## config.mk

```make
export PLATFORM = asap7
export DESIGN_NAME = gpr_scoreboard_file
export DESIGN_NICKNAME = d
export VERILOG_FILES = /design/src/rtl/gpr_scoreboard_file.sv
export SDC_FILE = /design/constraint.sdc
export NUM_CORES = 2
export LEC_CHECK = 0
export ABC_AREA = 1
export ABC_CLOCK_PERIOD_IN_PS = 6610
export BUFFER_PORTS_ARGS = -buffer_cell BUFx2_ASAP7_75t_R
export CORE_MARGIN = 0.75
export CORE_UTILIZATION = 38
export CORNER = WC
export CTS_CLUSTER_SIZE = 16
export DETAILED_ROUTE_END_ITERATION = 10
export PLACE_DENSITY_LB_ADDON = 0.15
export SLEW_MARGIN = 20
export SYNTH_ARGS = -nofsm -noshare
export SYNTH_HDL_FRONTEND = slang
export SYNTH_SLANG_ARGS = --single-unit
```

## constraint.sdc

```tcl
# times in ps, capacitances in fF
create_clock -name CLK -period 6610 [get_ports CLK]
set_input_delay 991.5 -clock CLK [delete_from_list [all_inputs] [get_ports CLK]]
set_output_delay 991.5 -clock CLK [all_outputs]
set_load 0.5 [all_outputs]
```

## src/rtl/gpr_scoreboard_file.sv

```systemverilog
// General-purpose register file with per-register pending-write counters (scoreboard).
// Define GRF_BYPASS_EN to forward a same-cycle writeback onto the read ports.
module gpr_scoreboard_file #(
  parameter int unsigned DW = 32,
  parameter int unsigned AW = 5,
  parameter int unsigned PW = 2
) (
  input  logic          CLK,
  input  logic          RESET,
  input  logic [AW-1:0] rd_a1,
  input  logic [AW-1:0] rd_a2,
  output logic [DW-1:0] rd_d1,
  output logic [DW-1:0] rd_d2,
  output logic          rd_busy1,
  output logic          rd_busy2,
  input  logic          iss_valid,
  input  logic [AW-1:0] iss_a,
  output logic          iss_ready,
  input  logic          wb_en,
  input  logic [AW-1:0] wb_a,
  input  logic [DW-1:0] wb_d,
  output logic          wb_err
);

  localparam int unsigned NREG = 2 ** AW;
  localparam logic [PW-1:0] PMAX = {PW{1'b1}};

  logic [DW-1:0] mem_q [NREG];
  logic [PW-1:0] cnt_q [NREG];
  logic [PW-1:0] cnt_d [NREG];
  logic          err_q, err_d;
  logic          iss_acc, wb_act, same_reg;

  // A same-cycle writeback does not free a slot for the issue check.
  assign iss_ready = (iss_a == '0) || (cnt_q[iss_a] != PMAX);
  assign iss_acc   = iss_valid && iss_ready && (iss_a != '0);
  assign wb_act    = wb_en && (wb_a != '0);
  assign same_reg  = iss_acc && wb_act && (iss_a == wb_a);
  assign wb_err    = err_q;

  always_comb begin
    cnt_d = cnt_q;
    err_d = err_q;
    if (!same_reg) begin
      if (iss_acc) begin
        cnt_d[iss_a] = cnt_q[iss_a] + 1'b1;
      end
      if (wb_act) begin
        if (cnt_q[wb_a] == '0) begin
          err_d = 1'b1;
        end else begin
          cnt_d[wb_a] = cnt_q[wb_a] - 1'b1;
        end
      end
    end
  end

  always_ff @(posedge CLK or posedge RESET) begin
    if (RESET) begin
      for (int unsigned i = 0; i < NREG; i++) begin
        mem_q[i] <= '0;
        cnt_q[i] <= '0;
      end
      err_q <= 1'b0;
    end else begin
      cnt_q <= cnt_d;
      err_q <= err_d;
      if (wb_act) begin
        mem_q[wb_a] <= wb_d;
      end
    end
  end

  always_comb begin
    rd_d1    = (rd_a1 == '0) ? '0 : mem_q[rd_a1];
    rd_busy1 = (rd_a1 != '0) && (cnt_q[rd_a1] != '0);
    rd_d2    = (rd_a2 == '0) ? '0 : mem_q[rd_a2];
    rd_busy2 = (rd_a2 != '0) && (cnt_q[rd_a2] != '0);
`ifdef GRF_BYPASS_EN
    // Last outstanding write resolving this cycle: the value is already here.
    if (wb_act && (wb_a == rd_a1)) begin
      rd_d1 = wb_d;
      if (cnt_q[rd_a1] == PW'(1)) rd_busy1 = 1'b0;
    end
    if (wb_act && (wb_a == rd_a2)) begin
      rd_d2 = wb_d;
      if (cnt_q[rd_a2] == PW'(1)) rd_busy2 = 1'b0;
    end
`endif
  end

endmodule

```

======== Yosys cells after proc, flatten, opt, wreduce, memory -nomap -nowiden ========
Index checks and enable logic that the tools add are counted.
word-level totals
  logic and storage cells ................. 134
  register bits ........................... 1089
operators by class
  reduce and logical (&&, ||, !) cells .... 21
  add/sub/neg operators ................... 2
  magnitude comparators ................... 6
  bitwise gates (word level) .............. 5
  multiplexer cells ....................... 33
  equality and inequality tests ........... 2
operators with widths
  operator               number
  $bwmux W1024           1
  $bmux W32 S5           2
  $mux W64               4
  $mux W32               7
  $demux W32 S5          1
  $bwmux W64             2
  $bmux W2 S5            4
  $ge A6 B6 Y1 const B   4
  $not A5 Y6             4
  $demux W2 S5           2
  $mux W2                10
  $reduce_bool A5 Y1     4
  $logic_not A5 Y1       3
  $lt A6 B1 Y1 const B   2
  $logic_and A1 B1 Y1    9
  $eq A5 B5 Y1           1
  $reduce_bool A2 Y1     2
  $reduce_and A3 Y1      1
  $add A2 B1 Y2 const B  1
  $logic_not A2 Y1       1
  $ne A2 B2 Y1 const B   1
  $sub A2 B1 Y2 const B  1
  $logic_or A1 B1 Y1     1
  $not A1 Y1             1

======== Depth between registers and ports, before layout ========
  depth after elaboration ................. 14
  depth in mapped cells ................... 17

======== Worst setup path after synthesis ========
Ideal clock, no wire load.
  kind .................................... input to output
  from .................................... input port rd_a1[1]
  to ...................................... output port rd_d1[24]
  cell stages on the path ................. 10
  path slack .............................. 4204.1 ps
  required time ........................... 5618.5 ps
  data arrival time ....................... 1414.4 ps
  buffers on the path ..................... 4
  path through ............................ BUFx2 > INVx1 > BUFx2 > BUFx3 > BUFx3 > AOI21x1 > AO32x1 > NAND2x1 > AND5x1 > NOR2x1
on the way
  cells in the longest elaborated chain, start to end .. 5
  elaborated cells between the ends (all ways) .. 6
  those cells by class .................... mux: 4; bitwise: 1; reduce/logical: 1
ends and longest elaborated chain
  element                                      line  text
  from (decl)                                  10    input logic [AW-1:0] rd_a1,
  $not A5 Y6 (implied by the code)             75    rd_d1 = (rd_a1 == '0) ? '0 : mem_q[rd_a1];
  $bmux W32 S5                                 75
  $mux W32 (implied by the code) (2 in a row)  75
  $mux W32 (*)                                 75
  to (decl)                                    12    output logic [DW-1:0] rd_d1,
Every way passes the cells marked *; elsewhere a longest branch is shown, timed or not. The select of a mux whose other input is x is not followed.

======== Worst setup path in the final report ========
  from .................................... input port rd_a1[0]
  to ...................................... output port rd_d1[21]
Same word-level chain as after synthesis.

==> flow_metrics.env <==
export IMPL_worst_slew_pin_slew_ps=272
export IMPL_grt_pass1_vias=66900
export IMPL_die_w_um=52.7
export IMPL_cp_startpoint="rd_a1[0]"
export IMPL_critPathTopFamily="buffers and inverters"
export IMPL_m2Wirelength_mm=12.5
export IMPL_rows=189
export IMPL_netlist_area_um2=995
export IMPL_cts_tree="done"
export IMPL_wirelength_mm=35.0
export IMPL_dp_hpwl_mm=20.4
export IMPL_initial_utilization_pct=38.1
export IMPL_ys_types=40
export IMPL_die_area_mm2=0.00278
export IMPL_grt_overflow_total=0
export IMPL_cp_required_ps=5619
export IMPL_avgSynthCellArea_um2=0.131
export IMPL_critPathArrivalTime_ps=1818
export IMPL_core_area_mm2=0.00261
export IMPL_cts_buffers=76
export IMPL_cts_max_level=3
export IMPL_final_cell_mix="1896 x AO21x1, 1148 x NOR2x1, 1055 x DFFASRHQNx1, 1055 x TIEHIx1, 635 x NAND2x1"
export IMPL_worstSetupStartpointType="primary input"
export IMPL_cts_setup_buffers=0
export IMPL_drive_above_1_share_pct=12.3
export IMPL_powerDensity_mw_per_mm2=519
export IMPL_critPathMaxFanout=61
export IMPL_max_slew_margin_rel_pct=14.8
export IMPL_fin_tns_setup_ps=0
export IMPL_clk_path_buf_depth=3
export IMPL_clk_pin_slew_ps=19
export IMPL_gp_congestion=0.592
export IMPL_crit_path_end_kind="primary output"
export IMPL_clock_root_buffer="BUFx16f"
export IMPL_worst_path_largest_cell_delay_ps=153
export IMPL_drt_iter0_drc=2052
export IMPL_route_m3_wl_mm=17.3
export IMPL_grt_max_degree=71
export IMPL_dr_total_vias=80800
export IMPL_synth_top_area_share_pct=40.2
export IMPL_ir_drop_mv=0.234
export IMPL_min_path_type="flop to flop"
export IMPL_slew_viol_final=0
export IMPL_slowest_stage="BUFx5"
export IMPL_yosys_warnings=1
export IMPL_hold_ws_ps=100
export IMPL_worstReg2RegStart="cnt_q[8]"
export IMPL_dr_wl_m4_mm=4.46
export IMPL_seq_area_frac_synth_pct=40.2
export IMPL_wire_per_inst_um=3.95
export IMPL_cpMostUsedCell="AO21x1"
export IMPL_dieHeight_um=52.7
export IMPL_setup_viol=0
export IMPL_layout_commonest_cell="AO21x1"
export IMPL_syn_inst=7577
export IMPL_grt_usage_pct=14.6
export IMPL_synth_area_leaders="DFFASRHQNx1 40%, AO21x1 17%, NOR2x1 10%"
export IMPL_cts_sinks=1055
export IMPL_firstDrtPassIters=4
export IMPL_avgViaCountPerCell=9.11
export IMPL_grt_pass1_wl_mm=48.1
export IMPL_status="completed"
export IMPL_ios=124
export IMPL_holdBufCountCts=0
export IMPL_power_leakage_nw=9230
export IMPL_drc=0
export IMPL_hp_start="wb_err"
export IMPL_rsz0062_at_grt="no"
export IMPL_areaGrowthSynthToFinish_pct=7.85
export IMPL_crit_buf_inv=5
export IMPL_ys_ff_latch=1055
export IMPL_nets=8348
export IMPL_layout_min_cycle_time_ps=2809
export IMPL_fmax_mhz=356
export IMPL_portBuffers=123
export IMPL_yosysTopAreaCell="DFFASRHQNx1"
export IMPL_maxCapViolations=0
export IMPL_insertion_delay_ps=138
export IMPL_fin_skew_ps=14.5
export IMPL_hold_viol=0
export IMPL_crit_type="primary input to primary output"
export IMPL_antennaDiodeCount=0
export IMPL_post_route_period_util_pct=42.5
export IMPL_cts_resized=0
export IMPL_ant_nets=0
export IMPL_path_cells="BUFx8, BUFx5, BUFx5, BUFx5, AO21x1, AO21x1, OAI21x1, AO22x1, AO21x1, OA21x2, AO21x1, BUFx2"
==> per-stage QoR <==
step / power (W) / utilization, % / std cells / area (um2) / worst slack, ps
after detailed placement: 0.000403 / 39.5 / 8759 / 1030 / 3803
final: 0.000557 / 41.1 / 8874 / 1070 / 3801
after global placement: 0.000402 / 39.5 / 8749 / 1030 / 3802
after floorplan: 0.000387 / - / 8631 / 1040 / 404
after CTS: 0.000554 / 40.9 / 8850 / 1070 / 3804
after global routing: 0.000573 / 41.1 / 8874 / 1070 / 3797
==> tightest hold or removal path, delay by kind of cell, from the launching register on <==
family | cells | cell delay [ps]
AOI/OAI and AO/OA | 1 | 28
DFF | 1 | 77
buffers and inverters | 1 | 17
==> final cells by class <==
cell class              instances  area [um2]
fillers                     13100        1540
multi-input cells            5380         521
flip-flops and latches       1055         400
tie cells                    1055        46.1
repair buffers                344        36.1
clock buffers                  87        34.8
inverters                     380        17.5
well taps                     569        16.6
clock inverters                 4        1.05
==> layer usage <==
layer | vias up | global-route usage, % | part of all wire, %
M7 | - | 0 | 0.0057
M6 | 2 | 0 | 0.080
M5 | 6 | 2.20 | 2.1
M4 | 559 | 4.38 | 13
M3 | 6424 | 30.5 | 49
M2 | 47400 | 34.2 | 36
M1 | 26400 | - | -
==> where the power goes <==
part / internal [W] / total, W / switching [W]
sequential: 0.000189 / 0.000234 / 0.0000426
clock: 0.0000943 / 0.000152 / 0.0000568
combinational: 0.0000843 / 0.000171 / 0.0000813
==> synthesized netlist by cell type <==
library cell / count
NAND2x1: 635
AOI22x1: 48
OA211x2: 102
AO22x1: 51
NAND3x1: 13
AO32x1: 173
AO221x1: 124
NAND2x2: 6
OAI21x1: 186
NOR3x1: 7
BUFx3: 26
INVx3: 3
BUFx6f: 9
DFFASRHQNx1: 1055
NOR2x1: 1148
BUFx5: 2
AND2x2: 123
OA21x2: 300
BUFx2: 714
AND5x1: 16
OA22x2: 10
AOI21x1: 268
TIEHIx1: 1
AND3x1: 72
BUFx4f: 10
AOI221x1: 67
OR4x1: 7
OAI22x1: 12
AO21x1: 1896
INVx2: 11
XNOR2x2: 1
AOI211x1: 10
NOR2x2: 6
AND4x1: 3
OR3x1: 91
INVx1: 363
INVx4: 1
INVx5: 2
OR2x2: 4
XOR2x2: 1
==> registers in the layout, summed over array words and instances, names as in the netlist <==
| name | cells |
|---|---|
| wb_err | 1 |
| mem_q | 992 |
| cnt_q | 62 |
==> path summary, 6_finish.rpt <==
| path | to | slack, ps | cells after the start |
|---|---|---|---|
| hold reg to reg | wb_err | 100 | 2 |
| min in group asynchronous | mem_q[541] | 891 | 2 |
| setup reg to reg | cnt_q[25] | 5799 | 14 |
| setup / recovery | rd_d1[21] | 3801 | 12 |
| max in group asynchronous | mem_q[88] | 5004 | 7 |
| hold / removal | wb_err | 100 | 2 |
==> kinds of logic after synthesis <==
logic type,Yosys count,synth area share [%]
flops,1055,40.2
other cells,1,0.00439
compound gates,3247,33.3
buf+inv,1141,7.44
xor+xnor,2,0.0322
simple gates,2131,19.0
Power figures use the tool's default switching activity.
